==> src/rtl/riscv_fetch_pkg.sv <==
// Shared types and constants for the instruction fetch stage.
package riscv_fetch_pkg;

  localparam int unsigned INSTR_BYTES   = 4;
  localparam int unsigned FETCH_PC_W    = 32;
  localparam int unsigned FETCH_INSTR_W = 32;

  typedef enum logic [1:0] {
    IDLE,
    REQ,
    WAIT_SPACE,
    DISCARD
  } fetch_state_e;

  typedef struct packed {
    logic [FETCH_PC_W-1:0]    pc;
    logic [FETCH_INSTR_W-1:0] instr;
  } fetch_entry_t;

endpackage

==> src/rtl/riscv_fetch_fifo.sv <==
// Fetch buffer: synchronous FIFO of {pc, instr} entries with a single-cycle flush.
module riscv_fetch_fifo
  import riscv_fetch_pkg::*;
#(
  parameter int unsigned DEPTH   = 2,
  parameter type         entry_t = fetch_entry_t,
  localparam int unsigned PTR_W  = $clog2(DEPTH),
  localparam int unsigned CNT_W  = PTR_W + 1
) (
  input  logic             clk,
  input  logic             rst_n,
  input  logic             push,
  input  entry_t           push_data,
  input  logic             pop,
  input  logic             flush,
  output entry_t           head,
  output logic [CNT_W-1:0] count,
  output logic             full,
  output logic             empty
);

  entry_t           mem_q [DEPTH];
  entry_t           mem_d [DEPTH];
  logic [PTR_W-1:0] wr_ptr_q, wr_ptr_d;
  logic [PTR_W-1:0] rd_ptr_q, rd_ptr_d;
  logic [CNT_W-1:0] count_q, count_d;
  logic             do_push, do_pop;

  assign empty   = (count_q == '0);
  assign full    = (count_q == CNT_W'(DEPTH));
  assign count   = count_q;
  assign head    = mem_q[rd_ptr_q];
  assign do_pop  = pop && !empty;
  // A full FIFO still accepts a push when the head leaves in the same cycle.
  assign do_push = push && (!full || do_pop);

  always_comb begin
    mem_d    = mem_q;
    wr_ptr_d = wr_ptr_q;
    rd_ptr_d = rd_ptr_q;
    count_d  = count_q;
    if (flush) begin
      wr_ptr_d = '0;
      rd_ptr_d = '0;
      count_d  = '0;
    end else begin
      if (do_push) begin
        mem_d[wr_ptr_q] = push_data;
        wr_ptr_d        = wr_ptr_q + PTR_W'(1);
      end
      if (do_pop) begin
        rd_ptr_d = rd_ptr_q + PTR_W'(1);
      end
      count_d = count_q + CNT_W'(do_push) - CNT_W'(do_pop);
    end
  end

  always_ff @(posedge clk or negedge rst_n) begin
    if (!rst_n) begin
      for (int unsigned i = 0; i < DEPTH; i++) begin
        mem_q[i] <= '0;
      end
      wr_ptr_q <= '0;
      rd_ptr_q <= '0;
      count_q  <= '0;
    end else begin
      mem_q    <= mem_d;
      wr_ptr_q <= wr_ptr_d;
      rd_ptr_q <= rd_ptr_d;
      count_q  <= count_d;
    end
  end

endmodule

==> src/rtl/riscv_fetch_unit.sv <==
// Instruction fetch stage: sequential word fetch, fetch buffer, redirect flush.
// Define FETCH_STALL_CNT_EN to build the saturating memory stall counter.
module riscv_fetch_unit
  import riscv_fetch_pkg::*;
#(
  parameter int unsigned                  P_DATA_WIDTH      = 32,
  parameter int unsigned                  P_IMEM_ADDR_WIDTH = 32,
  parameter logic [P_IMEM_ADDR_WIDTH-1:0] P_RESET_PC        = '0,
  parameter int unsigned                  P_FIFO_DEPTH      = 2
) (
  input  logic                         clk,
  input  logic                         reset,
  output logic [P_IMEM_ADDR_WIDTH-1:0] inst_addr,
  output logic                         inst_rd_en,
  input  logic [P_DATA_WIDTH-1:0]      instr_data,
  input  logic                         instr_ready,
  input  logic                         redirect_valid,
  input  logic [P_IMEM_ADDR_WIDTH-1:0] redirect_pc,
  output logic                         fetch_valid,
  output logic [P_DATA_WIDTH-1:0]      fetch_instr,
  output logic [P_IMEM_ADDR_WIDTH-1:0] fetch_pc,
  input  logic                         fetch_ready,
  output logic [31:0]                  stall_cnt
);

  localparam int unsigned CNT_W = $clog2(P_FIFO_DEPTH) + 1;
  localparam logic [P_IMEM_ADDR_WIDTH-1:0] PC_STEP    = P_IMEM_ADDR_WIDTH'(INSTR_BYTES);
  localparam logic [P_IMEM_ADDR_WIDTH-1:0] ALIGN_MASK = ~P_IMEM_ADDR_WIDTH'(INSTR_BYTES - 1);

  typedef struct packed {
    logic [P_IMEM_ADDR_WIDTH-1:0] pc;
    logic [P_DATA_WIDTH-1:0]      instr;
  } entry_t;

  fetch_state_e                 state_q, state_d;
  logic [P_IMEM_ADDR_WIDTH-1:0] pc_q, pc_d;
  logic [P_IMEM_ADDR_WIDTH-1:0] inst_addr_q, inst_addr_d;
  logic                         inst_rd_en_q, inst_rd_en_d;

  entry_t           push_entry, head_entry;
  logic [CNT_W-1:0] fifo_count, count_after;
  logic             fifo_full, fifo_empty;
  logic             resp, push_en, pop_en, space_after;
  logic [P_IMEM_ADDR_WIDTH-1:0] redir_target, pc_seq;

  assign resp         = inst_rd_en_q && instr_ready;
  assign pop_en       = fetch_ready && !fifo_empty;
  assign push_en      = (state_q == REQ) && resp && !redirect_valid && !(fifo_full && !pop_en);
  assign count_after  = fifo_count + CNT_W'(push_en) - CNT_W'(pop_en);
  assign space_after  = (count_after < CNT_W'(P_FIFO_DEPTH));
  assign redir_target = redirect_pc & ALIGN_MASK;
  assign pc_seq       = pc_q + PC_STEP;
  assign push_entry   = '{pc: pc_q, instr: instr_data};

  riscv_fetch_fifo #(
    .DEPTH   (P_FIFO_DEPTH),
    .entry_t (entry_t)
  ) u_fifo (
    .clk       (clk),
    .rst_n     (reset),
    .push      (push_en),
    .push_data (push_entry),
    .pop       (pop_en),
    .flush     (redirect_valid),
    .head      (head_entry),
    .count     (fifo_count),
    .full      (fifo_full),
    .empty     (fifo_empty)
  );

  always_comb begin
    state_d      = state_q;
    pc_d         = pc_q;
    inst_addr_d  = inst_addr_q;
    inst_rd_en_d = inst_rd_en_q;
    if (redirect_valid) begin
      pc_d = redir_target;
      // An unanswered request must stay on the bus; its data is dropped later.
      if (inst_rd_en_q && !instr_ready) begin
        state_d = DISCARD;
      end else begin
        state_d      = REQ;
        inst_rd_en_d = 1'b1;
        inst_addr_d  = redir_target;
      end
    end else begin
      case (state_q)
        IDLE: begin
          state_d      = REQ;
          inst_rd_en_d = 1'b1;
          inst_addr_d  = pc_q;
        end
        REQ: begin
          if (resp) begin
            pc_d = pc_seq;
            if (space_after) begin
              inst_addr_d = pc_seq;
            end else begin
              state_d      = WAIT_SPACE;
              inst_rd_en_d = 1'b0;
            end
          end
        end
        WAIT_SPACE: begin
          if (space_after) begin
            state_d      = REQ;
            inst_rd_en_d = 1'b1;
            inst_addr_d  = pc_q;
          end
        end
        DISCARD: begin
          if (resp) begin
            state_d     = REQ;
            inst_addr_d = pc_q;
          end
        end
        default: begin
          state_d      = IDLE;
          inst_rd_en_d = 1'b0;
        end
      endcase
    end
  end

  always_ff @(posedge clk or negedge reset) begin
    if (!reset) begin
      state_q      <= IDLE;
      pc_q         <= P_RESET_PC;
      inst_addr_q  <= P_RESET_PC;
      inst_rd_en_q <= 1'b0;
    end else begin
      state_q      <= state_d;
      pc_q         <= pc_d;
      inst_addr_q  <= inst_addr_d;
      inst_rd_en_q <= inst_rd_en_d;
    end
  end

  assign inst_addr   = inst_addr_q;
  assign inst_rd_en  = inst_rd_en_q;
  assign fetch_valid = !fifo_empty;
  assign fetch_instr = head_entry.instr;
  assign fetch_pc    = head_entry.pc;

`ifdef FETCH_STALL_CNT_EN
  logic [31:0] stall_cnt_q, stall_cnt_d;

  always_comb begin
    stall_cnt_d = stall_cnt_q;
    if (inst_rd_en_q && !instr_ready && (stall_cnt_q != '1)) begin
      stall_cnt_d = stall_cnt_q + 32'd1;
    end
  end

  always_ff @(posedge clk or negedge reset) begin
    if (!reset) begin
      stall_cnt_q <= '0;
    end else begin
      stall_cnt_q <= stall_cnt_d;
    end
  end

  assign stall_cnt = stall_cnt_q;
`else
  assign stall_cnt = '0;
`endif

endmodule

==> config.mk <==
export PLATFORM = asap7
export DESIGN_NAME = riscv_fetch_unit
export DESIGN_NICKNAME = d
export VERILOG_FILES = /design/src/rtl/riscv_fetch_pkg.sv /design/src/rtl/riscv_fetch_fifo.sv /design/src/rtl/riscv_fetch_unit.sv
export SDC_FILE = /design/constraint.sdc
export NUM_CORES = 1
export LEC_CHECK = 0
export BUFFER_PORTS_ARGS = -buffer_cell BUFx2_ASAP7_75t_R
export CAP_MARGIN = 0
export CORE_AREA = 1 1 17.2 21.4
export CORNER = TC
export CTS_BUF_LIST = BUFx4_ASAP7_75t_R
export CTS_CLUSTER_DIAMETER = 8
export CTS_CLUSTER_SIZE = 14
export DETAILED_ROUTE_END_ITERATION = 8
export DIE_AREA = 0 0 18.2 22.4
export PLACE_DENSITY = 0.85
export SETUP_SLACK_MARGIN = 2.0
export SLEW_MARGIN = 10
export SYNTH_ARGS = -nofsm -noshare
export SYNTH_HDL_FRONTEND = slang
export SYNTH_SLANG_ARGS = --single-unit
==> constraint.sdc <==
# times in ps, capacitances in fF
create_clock -name clk -period 390 [get_ports clk]
set_clock_uncertainty 15 [all_clocks]
set_input_delay 0 -clock clk [delete_from_list [all_inputs] [get_ports clk]]
set_output_delay 0 -clock clk [all_outputs]
set_load 2 [all_outputs]
==> asap7_excerpts/config.mk <==
# Some lines of asap7/config.mk
# The design's config.mk overrides what is set with ?=.
export DONT_USE_CELLS          = *x1p*_ASAP7* *xp*_ASAP7*
export DONT_USE_CELLS          += SDF* ICG*
export IO_PLACER_H             ?= M4
export IO_PLACER_V             ?= M5
export PLACE_DENSITY ?= 0.60
export MIN_ROUTING_LAYER       ?= M2
export MIN_CLK_ROUTING_LAYER   ?= M4
export MAX_ROUTING_LAYER       ?= M7
==> asap7_excerpts/tech.lef <==
# Some lines of asap7/lef/asap7_tech_1x_201209.lef
LAYER M1
  TYPE ROUTING ;
  DIRECTION VERTICAL ;
  PITCH 0.036 ;
  WIDTH 0.018 ;
END M1
LAYER M2
  TYPE ROUTING ;
  DIRECTION HORIZONTAL ;
  WIDTH 0.018 ;
  PITCH 0.045 0.036 ;
END M2
LAYER M3
  TYPE ROUTING ;
  DIRECTION VERTICAL ;
  PITCH 0.036 ;
  WIDTH 0.018 ;
END M3
LAYER M4
  TYPE ROUTING ;
  DIRECTION HORIZONTAL ;
  PITCH 0.048 ;
  WIDTH 0.024 ;
END M4
LAYER M5
  TYPE ROUTING ;
  DIRECTION VERTICAL ;
  PITCH 0.048 ;
  WIDTH 0.024 ;
END M5
LAYER M6
  TYPE ROUTING ;
  DIRECTION HORIZONTAL ;
  PITCH 0.064 ;
  WIDTH 0.032 ;
END M6
LAYER M7
  TYPE ROUTING ;
  DIRECTION VERTICAL ;
  PITCH 0.064 ;
  WIDTH 0.032 ;
  TYPE ROUTING ;
  DIRECTION VERTICAL ;
END M7
# Some lines of asap7/lef/asap7sc7p5t_28_R_1x_220121a.lef
SITE asap7sc7p5t
  CLASS CORE ;
  SIZE 0.054 BY 0.270 ;
END asap7sc7p5t
==> asap7_excerpts/setRC.tcl <==
# Some lines of asap7/setRC.tcl
# Resistance in kohm and capacitance in fF, per um of wire. Final timing uses extracted values instead.
set_layer_rc -layer M2 -resistance 4.62311E-02 -capacitance 1.84542E-01
set_layer_rc -layer M3 -resistance 3.63251E-02 -capacitance 1.53955E-01
set_layer_rc -layer M4 -resistance 2.03083E-02 -capacitance 1.89434E-01
set_layer_rc -layer M5 -resistance 1.93005E-02 -capacitance 1.71593E-01
set_layer_rc -layer M6 -resistance 1.18619E-02 -capacitance 1.76146E-01
set_layer_rc -layer M7 -resistance 1.25311E-02 -capacitance 1.47030E-01
set_wire_rc -signal -resistance 3.23151E-02 -capacitance 1.73323E-01
set_wire_rc -clock -resistance 5.13971E-02 -capacitance 1.44549E-01
==> asap7_excerpts/cells.lib <==
/* Excerpt of the cell library that the flow read, with its values unchanged. Cells: for some kinds
   of gate, the type with the most instances after synthesis of the first run. Some cells of the
   worst setup path after layout of the first run are included. Some of that path's arcs have their
   delay table, in full. All files have the units and conditions of the first. Everything else is
   left out. */
/* asap7/lib/NLDM/asap7sc7p5t_INVBUF_RVT_TT_nldm_220122.lib.gz */
library (asap7sc7p5t_INVBUF_RVT_TT_nldm_211120) {
  delay_model : table_lookup;
  capacitive_load_unit (1,ff);
  leakage_power_unit : "1pW";
  time_unit : "1ps";
  voltage_unit : "1V";
  input_threshold_pct_fall : 50;
  input_threshold_pct_rise : 50;
  nom_temperature : 25;
  nom_voltage : 0.7;
  output_threshold_pct_fall : 50;
  output_threshold_pct_rise : 50;
  slew_lower_threshold_pct_fall : 10;
  slew_lower_threshold_pct_rise : 10;
  slew_upper_threshold_pct_fall : 90;
  slew_upper_threshold_pct_rise : 90;
  operating_conditions (PVT_0P7V_25C) {
    process : 1;
    temperature : 25;
    voltage : 0.7;
  }
  lu_table_template (delay_template_7x7_x1) {
    variable_1 : input_net_transition;
    variable_2 : total_output_net_capacitance;
  }
  cell (BUFx2_ASAP7_75t_R) {
    area : 0.0729;
    pin (Y) {
      direction : output;
      function : "A";
      max_capacitance : 92.16;
      timing () {
        related_pin : "A";
        timing_sense : positive_unate;
        timing_type : combinational;
        cell_rise (delay_template_7x7_x1) {
          index_1 ("5, 10, 20, 40, 80, 160, 320");
          index_2 ("1.44, 2.88, 5.76, 11.52, 23.04, 46.08, 92.16");
          values ( \
            "17.1391, 20.4947, 26.5415, 38.1179, 60.9729, 106.576, 197.685", \
            "18.9382, 22.2233, 28.3809, 39.8884, 62.7182, 108.327, 199.436", \
            "22.2077, 25.515, 31.5351, 43.0399, 65.9169, 111.526, 202.637", \
            "27.6291, 31.04, 37.1229, 48.6769, 71.4952, 117.088, 208.215", \
            "34.9755, 38.488, 44.615, 56.2311, 79.1033, 124.755, 215.846", \
            "44.65, 48.4698, 54.6971, 66.3408, 89.2373, 135.164, 226.117", \
            "56.8816, 61.3067, 67.9985, 79.7046, 102.412, 148.057, 239.265" \
          );
        }
      }
    }
    pin (A) {
      direction : input;
      capacitance : 0.534279;
      rise_capacitance : 0.534279;
      fall_capacitance : 0.53423;
    }
  }
}
/* asap7/lib/NLDM/asap7sc7p5t_OA_RVT_TT_nldm_211120.lib.gz */
library (asap7sc7p5t_OA_RVT_TT_nldm_211120) {
  cell (OA21x2_ASAP7_75t_R) {
    area : 0.10206;
    leakage_power () {
      value : 177.822;
    }
    pin (Y) {
      direction : output;
      function : "(A1 * B) + (A2 * B)";
      max_capacitance : 92.16;
    }
    pin (A1) {
      direction : input;
      capacitance : 0.554684;
      rise_capacitance : 0.547145;
      fall_capacitance : 0.554684;
    }
    pin (A2) {
      direction : input;
      capacitance : 0.584891;
      rise_capacitance : 0.583924;
      fall_capacitance : 0.584891;
    }
    pin (B) {
      direction : input;
      capacitance : 0.572654;
      rise_capacitance : 0.572654;
      fall_capacitance : 0.565111;
    }
  }
}
/* asap7/lib/NLDM/asap7sc7p5t_SEQ_RVT_TT_nldm_220123.lib */
library (asap7sc7p5t_SEQ_RVT_TT_nldm_220123) {
  cell (DFFASRHQNx1_ASAP7_75t_R) {
    area : 0.37908;
    leakage_power () {
      value : 288.555;
    }
    pin (QN) {
      direction : output;
      function : "IQN";
      max_capacitance : 46.08;
    }
    pin (CLK) {
      direction : input;
      capacitance : 0.462899;
      rise_capacitance : 0.462899;
      fall_capacitance : 0.461096;
    }
    pin (D) {
      direction : input;
      capacitance : 0.561679;
      rise_capacitance : 0.561679;
      fall_capacitance : 0.558755;
    }
    pin (RESETN) {
      direction : input;
      capacitance : 0.73979;
      rise_capacitance : 0.73979;
      fall_capacitance : 0.737324;
    }
    pin (SETN) {
      direction : input;
      capacitance : 1.07945;
      rise_capacitance : 1.07724;
      fall_capacitance : 1.07945;
    }
    ff (IQN,IQNN) {
      clear : "!SETN";
      clocked_on : "CLK";
      next_state : "!D";
      preset : "!RESETN";
    }
  }
}
/* asap7/lib/NLDM/asap7sc7p5t_SIMPLE_RVT_TT_nldm_211120.lib.gz */
library (asap7sc7p5t_SIMPLE_RVT_TT_nldm_211120) {
  lu_table_template (delay_template_7x7_x1) {
    variable_1 : input_net_transition;
    variable_2 : total_output_net_capacitance;
  }
  cell (NAND2x1_ASAP7_75t_R) {
    area : 0.08748;
    leakage_power () {
      value : 91.2355;
    }
    pin (Y) {
      direction : output;
      function : "(!A) + (!B)";
      max_capacitance : 46.08;
    }
    pin (A) {
      direction : input;
      capacitance : 0.990183;
      rise_capacitance : 0.990183;
      fall_capacitance : 0.953971;
    }
    pin (B) {
      direction : input;
      capacitance : 0.990331;
      rise_capacitance : 0.988843;
      fall_capacitance : 0.990331;
    }
  }
  cell (OR5x1_ASAP7_75t_R) {
    area : 0.11664;
    pin (Y) {
      direction : output;
      function : "(A) + (B) + (C) + (D) + (E)";
      max_capacitance : 46.08;
      timing () {
        related_pin : "D";
        timing_sense : positive_unate;
        timing_type : combinational;
        cell_fall (delay_template_7x7_x1) {
          index_1 ("5, 10, 20, 40, 80, 160, 320");
          index_2 ("0.72, 1.44, 2.88, 5.76, 11.52, 23.04, 46.08");
          values ( \
            "44.6908, 49.2115, 56.4954, 68.3549, 88.8618, 127.063, 201.907", \
            "45.8259, 50.3696, 57.6235, 69.4994, 90.048, 128.197, 203.048", \
            "47.8468, 52.3726, 59.6515, 71.5095, 92.0576, 130.219, 205.047", \
            "51.3961, 55.9351, 63.1926, 75.0521, 95.6129, 133.757, 208.621", \
            "56.8545, 61.5112, 68.937, 80.9289, 101.544, 139.736, 214.59", \
            "64.6444, 69.4907, 77.1637, 89.4684, 110.467, 149.096, 224.027", \
            "76.0607, 81.3462, 89.5397, 102.439, 123.923, 162.694, 238.036" \
          );
        }
      }
    }
    pin (A) {
      direction : input;
      capacitance : 0.516661;
      rise_capacitance : 0.516661;
      fall_capacitance : 0.515297;
    }
    pin (B) {
      direction : input;
      capacitance : 0.469667;
      rise_capacitance : 0.458156;
      fall_capacitance : 0.469667;
    }
    pin (C) {
      direction : input;
      capacitance : 0.468006;
      rise_capacitance : 0.456165;
      fall_capacitance : 0.468006;
    }
    pin (D) {
      direction : input;
      capacitance : 0.468636;
      rise_capacitance : 0.457041;
      fall_capacitance : 0.468636;
    }
    pin (E) {
      direction : input;
      capacitance : 0.505944;
      rise_capacitance : 0.493509;
      fall_capacitance : 0.505944;
    }
  }
}
# Yosys cells after proc, flatten, opt, wreduce, memory -nomap -nowiden
# Cells that the tools add are included.
# Widths: inputs -> output; s select.
[word_totals]
register_bits = 199
word_cells = 98
output_inout_bits = 130
[op_classes]
n_eq_ne = 10
n_bitwise = 3
add_sub_neg = 7
muxes = 34
n_reduce_logical = 29
n_lt_le_gt_ge = 4
[ops]
columns = ["op", "n"]
rows = [
  ["$mux 32", 9],
  ["$mux 64", 4],
  ["$bwmux 128", 1],
  ["$pmux 32 s4", 1],
  ["$demux 64 s1", 1],
  ["$add 32x3->32 const B", 1],
  ["$ne 3x3->1 const B", 5],
  ["$mux 2", 7],
  ["$logic_and 1x1->1", 10],
  ["$reduce_and 5->1", 2],
  ["$mux 1", 9],
  ["$pmux 2 s4", 1],
  ["$reduce_bool 2->1", 4],
  ["$eq 2x2->1 const B", 3],
  ["$logic_not 1->1", 6],
  ["$add 2x1->2", 2],
  ["$ge 2x2->1 const B", 2],
  ["$logic_not 2->1", 2],
  ["$not 1->2", 2],
  ["$reduce_and 2->1", 2],
  ["$reduce_and 4->1", 1],
  ["$reduce_bool 4->1", 1],
  ["$sub 2x1->2", 2],
  ["$pmux 1 s3", 1],
  ["7 further kinds", 8],
]

# Logic depth before layout (Yosys ltp)
# Gate-level depths: netlist of the first run.
[depth]
ltp_word = 14
depth_mapped = 9
mapped_depth_nobuf = 6

# By module
# From an unflattened synthesis of the first run, not the netlist that was laid out.
[hier_totals]
hier_cells = 1222
area_unflattened_um2 = 174.858
[by_module_without_submodules]
columns = ["module", "area_per_inst_um2", "instances", "cells_each", "seq_area_each_um2"]
rows = [
  ["riscv_fetch_fifo", 101.798, 1, 665, 50.039],
  ["riscv_fetch_unit", 73.060, 1, 557, 24.261],
]

# Worst setup path after synthesis of the first run
# Ideal clock, no wire load.
[synth_path]
path_kind = "register -> register"
from = "register pc_q[12]"
to = "register inst_addr_q[31] (netlist: inst_addr[31])"
arrival_ps = 310.1
setup_time_ps = 28.5
slack_ps = 36.4
n_path_buf = 2
path_stages_with_launch = 9
synth_period_minus_slack_ps = 353.6
path_cell_list = "DFFASRHQNx1 OR3x2 OR4x1 BUFx6f OR3x1 BUFx6f OR4x1 AO21x1 AOI22x1"
[synth_between]
elab_chain_cells = 5
[synth_lines]
columns = ["item", "line", "text"]
rows = [
  ["start: declaration", "riscv_fetch_unit.sv:36", "logic [P_IMEM_ADDR_WIDTH-1:0] pc_q, pc_d;"],
  ["start signal: assignment", "riscv_fetch_unit.sv:133", "pc_q <= pc_d;"],
  ["$add 32x3->32", "riscv_fetch_unit.sv:52", "assign pc_seq = pc_q + PC_STEP;"],
  ["$mux 32", "riscv_fetch_unit.sv:96", "if (space_after) begin"],
  ["$mux 32", "riscv_fetch_unit.sv:94", "if (resp) begin"],
  ["$pmux 32 s4", "riscv_fetch_unit.sv:87", "case (state_q)"],
  ["$mux 32", "riscv_fetch_unit.sv:76", "if (redirect_valid) begin"],
  ["end signal: assignment", "riscv_fetch_unit.sv:134", "inst_addr_q <= inst_addr_d;"],
  ["end: declaration", "riscv_fetch_unit.sv:37", "logic [P_IMEM_ADDR_WIDTH-1:0] inst_addr_q, inst_addr_d;"],
]
# Every way passes these cells. The select of a mux whose other input is x is not followed.
# A chain may end at the register's enable or synchronous reset.

# Worst setup path after layout of the first run
[layout_path]
from = "register pc_q[9]"
to = "register pc_q[19]"
[layout_between]
elab_chain_cells = 4
[layout_lines]
columns = ["item", "line"]
rows = [
  ["$add 32x3->32", "riscv_fetch_unit.sv:52"],
  ["$mux 32", "riscv_fetch_unit.sv:94"],
  ["$mux 32", "riscv_fetch_unit.sv:87"],
  ["$mux 32", "riscv_fetch_unit.sv:76"],
]
# Every way passes these cells. The select of a mux whose other input is x is not followed.

# The excerpt's cells in the synthesized netlist of the first run
[synth_cell_usage]
columns = ["cell", "n", "area_um2"]
rows = [
  ["DFFASRHQNx1", 192, 72.783],
  ["OA21x2", 156, 15.921],
  ["NAND2x1", 148, 12.947],
  ["BUFx2", 109, 7.946],
  ["OR5x1", 6, 0.700],
  ["other types (33)", 575, 51.205],
  ["all cells", 1186, 161.503],
]

# Slew, load and delay along the final worst setup path of the first run
# Extracted parasitics: loads include the wires, and delays are computed at the effective capacitance, not at the whole load.
[layout_launch]
path_kind = "register -> register"
launch_clock_arrival_ps = 79.8
[layout_arcs]
columns = ["cell", "pins", "edge_in_out", "wire_delay_in_ps", "in_slew_ps", "load_fF", "arc_delay_ps", "t_out_ps"]
rows = [
  ["DFFASRHQNx1", "CLK -> QN", "rise -> fall", 0.0, 28.5, 2.49, 72.1, 152.0],
  ["OR5x1", "E -> Y", "fall -> fall", 0.2, 36.0, 3.93, 66.7, 218.9],
  ["OR5x1", "D -> Y", "fall -> fall", 0.9, 40.6, 3.06, 63.8, 283.5],
  ["OR2x2", "A -> Y", "fall -> fall", 0.4, 33.6, 4.68, 37.1, 321.0],
  ["OR4x1", "D -> Y", "fall -> fall", 0.7, 23.7, 0.67, 39.9, 361.6],
  ["AO21x1", "A2 -> Y", "fall -> fall", 0.1, 16.9, 0.72, 22.4, 384.1],
  ["BUFx2", "A -> Y", "fall -> fall", 0.1, 10.9, 1.44, 20.5, 404.6],
  ["OAI21x1", "B -> Y", "fall -> rise", 0.1, 9.7, 0.75, 7.5, 412.2],
  ["BUFx2", "A -> Y", "rise -> rise", 0.1, 15.5, 0.73, 19.1, 431.4],
]
[layout_capture]
arrival_ps = 431.5
required_ps = 439.7
slack_ps = 8.2

==> results.yml, run 1 <==
grt:
  overflow: 0
  grt_max_degree: 83
  grt_pass1_vias: 12571
  grtUsageTotal: 0.116
  grt_first_pass_wirelength_um: 6150
routing:
  routedWlPerCell_um: 1.92
  vias: 13185
  drtIter0Drc: 270
  wl_um: 3850
  postRouteAntennaNets: 0
  post_drt_via_cell_ratio: 6.58
  drt-pass1-iter-count: 4
  drc: 0
place:
  dp_cells: 1643
  placed_cell_area_um2: 182
  placement.io_buffers: 162
  pre_cts_ws_ps: 29.2
  place_congestion: 0.581
  post-dp-hpwl_um: 2430
sta:
  min_period_ps: 382
  rsz0062_at_grt: "no"
  finalHoldViolCount: 0
  slew-limit-headroom: 0.196
  finalSetupViolCount: 0
  fin_ws_ps: 8.25
  worstMarginPinSlew_ps: 257
  tns_ps: 0
  fmax_ghz: 2.62
  timing.final.crit_share: 0.979
  slew_violations: 0
cts:
  cts_max_level: 4
  clk_pin_slew_worst_paths_ps: 28
  post-cts-setup-buffers: 0
  clockBufferDepth: 2
  clock_latency_ps: 82
  cts-root-buf: "BUFx4"
  cts_tree: "built"
  clock_sinks: 192
  cts_made_buffers: 17
worst_setup_path:
  crit_fanout: 5
  critPathCaptureType: "flop"
  ff2ff_path_depth: 8
  crit_type: "flop to flop"
  max_stage_delay_ps: 72
  r2r_end: "pc_q[19]"
  r2r_slack_ps: 8
  r2r-start: "pc_q[9]"
  cp_slowest_cell: "DFFASRHQNx1"
  start_kind: "flop"
  cp_data_arrival_time_ps: 431
  crit_required_ps: 440
  cp_cell_sequence: "OR5x1 -> OR5x1 -> OR2x2 -> OR4x1 -> AO21x1 -> BUFx2 -> OAI21x1 -> BUFx2"
synth:
  ys_types: 38
  yosys.area_share.simple: 0.205
  synth_adder_area_share: 0
  synth_top_area_frac: 0.451
  synth.cell_area_um2: 162
  synth_seq_cells: 192
  avgSynthCellArea_um2: 0.136
  synth_cells: 1186
  synth_compound_area_frac: 0.225
  yosysTopAreaCell: "DFFASRHQNx1"
  synth_comb_area_leader: "compound AO/OA/AOI/OAI gates"
  synth_xor_area_frac: 0.0262
  synthTopCellsByArea: "DFFASRHQNx1 45%, OA21x2 9.9%, NAND2x1 8.0%"
  ys_seq_area_frac: 0.451
  ys_warn_count: 1
floorplan:
  die_w_um: 18.2
  pin_count: 199
  die-area_um2: 408
  die_y_um: 22.4
  fp.coreArea_um2: 327
  initial_utilization: 0.494
  fp-row-count: 75
power:
  p_leak_nw: 147
  p_per_area_nw_per_um2: 11600
  ir_drop_uv: 5570
job:
  max_cap_viol_count: 0
finish:
  most-common-layout-cells: "492 x BUFx2, 192 x DFFASRHQNx1, 192 x TIEHIx1, 156 x OA21x2, 148 x NAND2x1"
  final_common_cell: "BUFx2"
  drive_gt1_frac: 0.456
  syn_to_final_growth_pct: 29.6
  antenna_cells: 0
  n_fill_cell: 1509
  final_cell_area_um2: 209
  fin_cells: 2004
  nets: 1913
worst_hold_path:
  min_path_type: "input pin to asynchronous set/reset pin"
status:
  outcome: "finished, final reports clean"
how the worst max path moves through the flow:
stage | startpoint | endpoint | slack, ps | depth (start not counted)
CTS | pc_q[9] | pc_q[19] | 15 | 8
global placement | pc_q[9] | inst_addr[24] | 32 | 6
detailed placement | pc_q[9] | inst_addr[24] | 29 | 6
global route | pc_q[9] | pc_q[19] | 3 | 8
floorplan | pc_q[12] | inst_addr[31] | 36 | 8
finish | pc_q[9] | pc_q[19] | 8 | 8
power breakdown:
| part | total [mW] | internal, mW | switching (mW) | leakage, nW |
|---|---|---|---|---|
| registers | 1.00 | 0.860 | 0.141 | 33.9 |
| clock network | 0.292 | 0.0950 | 0.197 | 3.12 |
| logic | 1.13 | 0.608 | 0.526 | 110 |
| total | 2.43 | 1.56 | 0.864 | 147 |
timing repair:
action                                  4_1_cts  5_1_grt
endpoints found under the setup margin        0        0
hold buffers                                325        7
hold endpoints to repair                    289        7
state kept, by name (all words and copies together), names as in the netlist:
register         cells
u_fifo.mem_q       124
inst_addr           31
inst_rd_en           1
pc_q                30
u_fifo.count         2
u_fifo.wr_ptr_q      1
state_q              2
u_fifo.rd_ptr_q      1
cells in the mapped netlist:
| cell type | n |
|---|---|
| BUFx6f | 5 |
| DFFASRHQNx1 | 192 |
| AOI21x1 | 29 |
| AO32x1 | 2 |
| OR5x1 | 6 |
| OR4x1 | 15 |
| OAI21x1 | 14 |
| NAND3x1 | 1 |
| XNOR2x2 | 16 |
| OA31x2 | 1 |
| OR3x1 | 45 |
| OR2x2 | 22 |
| XNOR2x1 | 4 |
| OAI22x1 | 1 |
| BUFx4f | 1 |
| AO21x1 | 106 |
| OR3x2 | 1 |
| AND2x2 | 57 |
| TIEHIx1 | 1 |
| AO22x1 | 1 |
| BUFx3 | 10 |
| AO221x1 | 1 |
| NOR3x1 | 2 |
| TIELOx1 | 1 |
| INVx1 | 121 |
| AOI22x1 | 20 |
| NOR2x1 | 46 |
| OA211x2 | 14 |
| AND5x1 | 1 |
| AO222x2 | 2 |
| OA21x2 | 156 |
| AND4x1 | 2 |
| BUFx2 | 109 |
| AND3x1 | 25 |
| AOI211x1 | 1 |
| XOR2x2 | 6 |
| AO33x2 | 1 |
| NAND2x1 | 148 |
area by class of cell:
| type | count | area (um2) | share of cell area |
|---|---|---|---|
| Clock buffer | 18 | 1.84 | 0.00877 |
| Clock inverter | 11 | 0.875 | 0.00418 |
| Inverter | 121 | 5.29 | 0.0253 |
| Multi-Input combinational cell | 746 | 73.7 | 0.352 |
| Sequential cell | 192 | 72.8 | 0.348 |
| Tap cell | 150 | 4.37 | 0.0209 |
| Tie cell | 226 | 9.89 | 0.0472 |
| Timing Repair Buffer | 540 | 40.6 | 0.194 |
per-stage QoR:
step	hold slack [ps]	utilization	power [mW]
floorplan	-36.2	-	1.78
detailed placement	10.4	0.558	2.03
CTS	0.224	0.639	2.42
global route	0.124	0.640	2.52
global placement	9.47	0.558	2.01
finish	0.607	0.640	2.43
cells by family after synthesis:
| family | after synthesis |
|---|---|
| flip-flops | 192 |
| AND/OR/NAND/NOR | 371 |
| AO/OA/AOI/OAI | 349 |
| buffers and inverters | 246 |
| other | 2 |
| XOR/XNOR | 26 |
worst max-delay path: cells and delay by family (launching register included):
kind            cells  cell delay [ps]
compound gates      2               30
buf+inv             2               40
flops               1               72
simple gates        4              207
metal layers:
metal  vias to the layer above  routed length (um)  GRT usage
M7                           -                   0          0
M6                           0                   0          0
M5                           0                 118     0.0315
M4                         139                 494     0.0368
M3                        1011                2000      0.249
M2                        7101                1240      0.248
M1                        4934                   -          -
No activity file was read; power rests on OpenSTA's default activity.
==> run 2: changes to the inputs <==
Settings changed: ABC_AREA set to 1, GPL_TIMING_DRIVEN set to 0.
==> results.yml, run 2 <==
finish:
  most-common-layout-cells: "613 x BUFx2, 192 x DFFASRHQNx1, 192 x TIEHIx1, 189 x AO21x1, 170 x NOR2x1"
  syn_to_final_growth_pct: 34.7
  antenna_cells: 0
  final_core_util: 0.664
  nets: 2017
  n_fill_cell: 1495
  final_cell_area_um2: 217
  drive_gt1_frac: 0.402
  largest_reg_flops: 124
  top_register: "u_fifo.mem_q"
  fin_cells: 2111
  final_common_cell: "BUFx2"
routing:
  routedWlPerCell_um: 1.93
  postRouteAntennaNets: 0
  drt-pass1-iter-count: 4
  vias: 13348
  drc: 0
  drtIter0Drc: 232
  post_drt_via_cell_ratio: 6.32
  wl_um: 4080
power:
  p_leak_nw: 153
  ir_drop_uv: 6660
  total_power_mw: 2.97
  p_per_area_nw_per_um2: 13700
job:
  max_cap_viol_count: 0
sta:
  min_period_ps: 381
  tns_ps: 0
  finalHoldViolCount: 0
  rsz0062_at_grt: "no"
  fin_ws_ps: 9.44
  hold_ws_ps: 5.25
  finalSetupViolCount: 0
  worstMarginPinSlew_ps: 261
  slew-limit-headroom: 0.186
  slew_violations: 0
  timing.final.crit_share: 0.976
  fmax_ghz: 2.63
synth:
  ys_types: 30
  synth_top_area_frac: 0.452
  synth.most_common_cell: "DFFASRHQNx1"
  ys_seq_area_frac: 0.452
  synth_compound_area_frac: 0.257
  async_flop_share: 1.00
  yosysTopAreaCell: "DFFASRHQNx1"
  synth_comb_area_leader: "compound AO/OA/AOI/OAI gates"
  synth_adder_area_share: 0
  yosys-top-cells-count: "192 x DFFASRHQNx1, 189 x AO21x1, 171 x NOR2x1"
  synth_cells: 1187
  avgSynthCellArea_um2: 0.136
  synthTopCellsByArea: "DFFASRHQNx1 45%, AO21x1 10%, NOR2x1 9.3%"
  synth.cell_area_um2: 161
  synth_xor_area_frac: 0.0229
  synth_flop_cell: "DFFASRHQNx1"
  yosys.area_share.simple: 0.176
  synth_seq_cells: 192
  ys_warn_count: 1
cts:
  clk_pin_slew_worst_paths_ps: 30
  cts-root-buf: "BUFx4"
  cts_made_buffers: 17
  clockBufferDepth: 2
  cts_tree: "built"
  clock_sinks: 192
  clock_latency_ps: 81
  cts_max_level: 4
place:
  placed_cell_area_um2: 188
  dp_cells: 1725
  post-dp-hpwl_um: 2730
  placement.io_buffers: 162
  place_congestion: 0.583
  pre_cts_ws_ps: -2.69
worst_setup_path:
  crit_fanout: 10
  cp_data_arrival_time_ps: 427
  start_kind: "flop"
  crit_required_ps: 436
  r2r-start: "state_q[1]"
  r2r_slack_ps: 9
  r2r_end: "pc_q[27]"
  critPathCaptureType: "flop"
  ff2ff_path_depth: 9
  crit_type: "flop to flop"
grt:
  grt.m2_usage: 0.256
  use_m4: 0.0322
  grt_pass1_vias: 12920
  top_usage_layer: "M3"
  grt_max_degree: 75
  grtUsageTotal: 0.122
  m3_usage: 0.273
  grt_first_pass_wirelength_um: 6400
  overflow: 0
status:
  outcome: "finished, final reports clean"
floorplan:
  die_y_um: 22.4
  initial_utilization: 0.493
  fp.coreArea_um2: 327
  die_w_um: 18.2
  pin_count: 199
  fp-row-count: 75
  die-area_um2: 408
worst_hold_path:
  min_path_cells: 7
  min_path_type: "input pin to flop"
  worstHoldStart: "redirect_pc[11]"
  min_to: "pc_q[11]"
## run 2: changes by cell type in the layout (fill, tap and decap cells not counted), moves of 20 or more
cell	previous run	this run
BUFx2	492	613
INVx1	121	142
OR3x1	45	1
AO21x1	106	189
OAI21x1	14	47
AND2x2	57	10
OR2x2	22	0
NAND2x1	148	100
NOR2x1	46	170
OA21x2	156	80
AOI21x1	29	49
BUFx3	39	6
## run 2: worst max-delay path by stage
| stage | endpoint | slack, ps | start | cells past startpoint |
|---|---|---|---|---|
| global route | pc_q[27] | 4 | state_q[1] | 9 |
| detailed placement | pc_q[31] | -3 | state_q[1] | 9 |
| floorplan | pc_q[27] | 44 | pc_q[3] | 8 |
| global placement | pc_q[31] | 0.7 | state_q[1] | 9 |
| CTS | pc_q[27] | 4 | pc_q[3] | 8 |
| finish | pc_q[27] | 9 | state_q[1] | 9 |
## run 2: critical path, stage by stage, from the launching register on
cell	delay, ps
DFFASRHQNx1	80
INVx2	21
NOR2x1	21
AO21x1	27
BUFx2	34
INVx2	29
BUFx2	45
BUFx3	45
AOI21x1	19
AOI22x1	18
## run 2: area by class of cell
type / instances / area (um2) / share of cell area
tie: 226 / 9.89 / 0.0455
sequential: 192 / 72.8 / 0.335
tap: 150 / 4.37 / 0.0202
clock buffer: 21 / 2.14 / 0.00988
multi-input combinational: 737 / 73.6 / 0.339
inverter: 149 / 6.63 / 0.0306
timing repair buffer: 518 / 38.6 / 0.178
clock inverter: 11 / 0.831 / 0.00383
buffer: 107 / 8.19 / 0.0378
## run 2: repair_timing
action                                  CTS  global route
setup buffers                             0             2
gates resized for setup                   2             3
endpoints found under the setup margin    7            52
hold buffers                            349             3
hold endpoints to repair                325             3
## run 2: routing by layer
layer	vias up	wire length, um
M7	-	0
M6	0	0
M5	0	119
M4	135	460
M3	979	2220
M2	7150	1280
M1	5084	-
## run 2: kinds of logic (layout without fill, tap and decap cells)
kind of cell,after synthesis,in the layout
AO/OA/AOI/OAI,403,403
XOR/XNOR,23,23
buffers and inverters,256,806
flip-flops,192,192
other,2,226
AND/OR/NAND/NOR,311,311
## run 2: report_power, final
| group | internal (mW) | switching (mW) | total [mW] |
|---|---|---|---|
| Combinational | 0.758 | 0.784 | 1.54 |
| Sequential | 0.925 | 0.197 | 1.12 |
| Clock | 0.107 | 0.198 | 0.305 |
| Total | 1.79 | 1.18 | 2.97 |
==> run 3: changes to the inputs <==
Settings changed: PLACE_DENSITY 0.85 to unset, PLACE_DENSITY_LB_ADDON set to 0.15.
==> results.yml, run 3 (same netlist as run 2, synthesis figures left out) <==
grt:
  grtUsageTotal: 0.118
  grt_pass1_vias: 12677
  use_m4: 0.0321
  grt_first_pass_wirelength_um: 6240
  top_usage_layer: "M2"
  overflow: 0
  grt.m2_usage: 0.260
  m3_usage: 0.257
  grt_max_degree: 71
worst_setup_path:
  crit_type: "flop to flop"
  cp_slowest_cell: "DFFASRHQNx1"
  crit_path_end: "u_fifo.mem_q[34]"
  r2r_slack_ps: 13
  cp_data_arrival_time_ps: 426
  cp_cell_sequence: "INVx2 -> NOR2x1 -> NAND2x1 -> NOR2x2 -> NAND2x1 -> BUFx2 -> BUFx2 -> OA21x2"
  start_kind: "flop"
  crit_required_ps: 439
  crit_fanout: 10
  critPathCaptureType: "flop"
  crit_start: "state_q[1]"
  ff2ff_path_depth: 8
  r2r_end: "u_fifo.mem_q[34]"
  r2r-start: "state_q[1]"
  max_stage_delay_ps: 79
finish:
  final_cell_area_um2: 218
  antenna_cells: 0
  most-common-layout-cells: "615 x BUFx2, 192 x DFFASRHQNx1, 192 x TIEHIx1, 189 x AO21x1, 172 x NOR2x1"
  top_register: "u_fifo.mem_q"
  drive_gt1_frac: 0.403
  syn_to_final_growth_pct: 35.0
  nets: 2021
  final_common_cell: "BUFx2"
  largest_reg_flops: 124
sta:
  worstMarginPinSlew_ps: 152
  slew_violations: 0
  min_period_ps: 377
  finalHoldViolCount: 0
  finalSetupViolCount: 0
  rsz0062_at_grt: "no"
  slew-limit-headroom: 0.526
  hold_ws_ps: 5.91
  timing.final.crit_share: 0.966
  fmax_ghz: 2.65
status:
  outcome: "finished, final reports clean"
floorplan:
  pin_count: 199
  fp-row-count: 75
  fp.coreArea_um2: 327
  die-area_um2: 408
  die_y_um: 22.4
  die_w_um: 18.2
  initial_utilization: 0.493
worst_hold_path:
  min_path_type: "input pin to flop"
routing:
  postRouteAntennaNets: 0
  post_drt_via_cell_ratio: 6.26
  vias: 13246
  drt-pass1-iter-count: 4
  routedWlPerCell_um: 1.88
  wl_um: 3970
  drc: 0
  drtIter0Drc: 201
place:
  placement.io_buffers: 162
  place_congestion: 0.565
  placed_cell_area_um2: 188
  post-dp-hpwl_um: 2730
power:
  ir_drop_uv: 5000
  total_power_mw: 2.95
  p_per_area_nw_per_um2: 13500
  p_leak_nw: 154
job:
  max_cap_viol_count: 0
cts:
  clk_pin_slew_worst_paths_ps: 31
  clock_sinks: 192
  cts-root-buf: "BUFx4"
  clockBufferDepth: 2
  cts_made_buffers: 17
  cts_max_level: 4
  cts_tree: "built"
  clock_latency_ps: 82
==> run 3: cell count changes in the layout (fill, tap and decap cells not counted) <==
cell     before  now
NAND3x1      10    9
INVx6         0    2
BUFx8         0    2
INVx2        10    9
INVx5         2    1
INVx4         2    3
BUFx4        21   18
BUFx2       613  615
NOR2x1      170  172
NAND3x2       0    1
BUFx3         6    5
NOR2x2        3    2
INVx3         4    6
==> run 3: per-stage QoR <==
| stage | utilization | TNS (ps) | std cells | setup slack [ps] |
|---|---|---|---|---|
| floorplan | - | 0 | 1411 | 44.3 |
| global placement | 0.572 | -1.85 | 1723 | -1.85 |
| detailed placement | 0.575 | -3.81 | 1725 | -3.81 |
| CTS | 0.664 | 0 | 2110 | 7.63 |
| global route | 0.666 | 0 | 2115 | 2.61 |
| finish | 0.666 | 0 | 2115 | 13.1 |
==> run 3: report_power, final <==
part / internal (mW) / switching, mW
registers: 0.924 / 0.191
clock network: 0.0988 / 0.209
logic: 0.754 / 0.769
==> run 3: worst min-delay path by stage <==
stage,slack (ps),endpoint,from,cells after the start
floorplan,-36,inst_addr[10],reset,0
global placement,11,u_fifo.mem_q[95],instr_data[31],2
detailed placement,-5,u_fifo.mem_q[94],reset,1
CTS,0.6,pc_q[11],redirect_pc[11],7
global route,0.3,u_fifo.mem_q[25],instr_data[25],7
finish,6,inst_addr[3],redirect_pc[3],8
==> run 3: area by class of cell <==
| type | count | area (um2) |
|---|---|---|
| clock buffers | 18 | 1.84 |
| inverters | 149 | 6.63 |
| flip-flops and latches | 192 | 72.8 |
| fillers | 1827 | 109 |
| well taps | 150 | 4.37 |
| multi-input cells | 738 | 73.8 |
| tie cells | 226 | 9.89 |
| plain buffers | 107 | 8.18 |
| clock inverters | 14 | 1.14 |
| repair buffers | 521 | 39.0 |
==> run 3: timing repair <==
| item | CTS | global route |
|---|---|---|
| pin swaps | 0 | 1 |
| setup buffers | 0 | 2 |
| cloned | 0 | 1 |
| endpoints found under the hold margin | 325 | 2 |
| hold buffers | 353 | 2 |
| endpoints found under the setup margin | 9 | 6 |
==> run 3: worst max-delay path, delay by kind of cell (launching register included) <==
| kind | cells | cell delay [ps] |
|---|---|---|
| and+or+nand+nor | 4 | 111 |
| AOI/OAI and AO/OA | 1 | 31 |
| buffers and inverters | 3 | 115 |
| DFF | 1 | 79 |
==> run 3: routing by layer <==
layer,wire (um),share of wire,vias to the layer above
M2,1410,0.35,7287
M7,0,0,-
M4,397,0.10,105
M6,0,0,0
M1,-,-,5092
M5,95,0.024,0
M3,2070,0.52,762
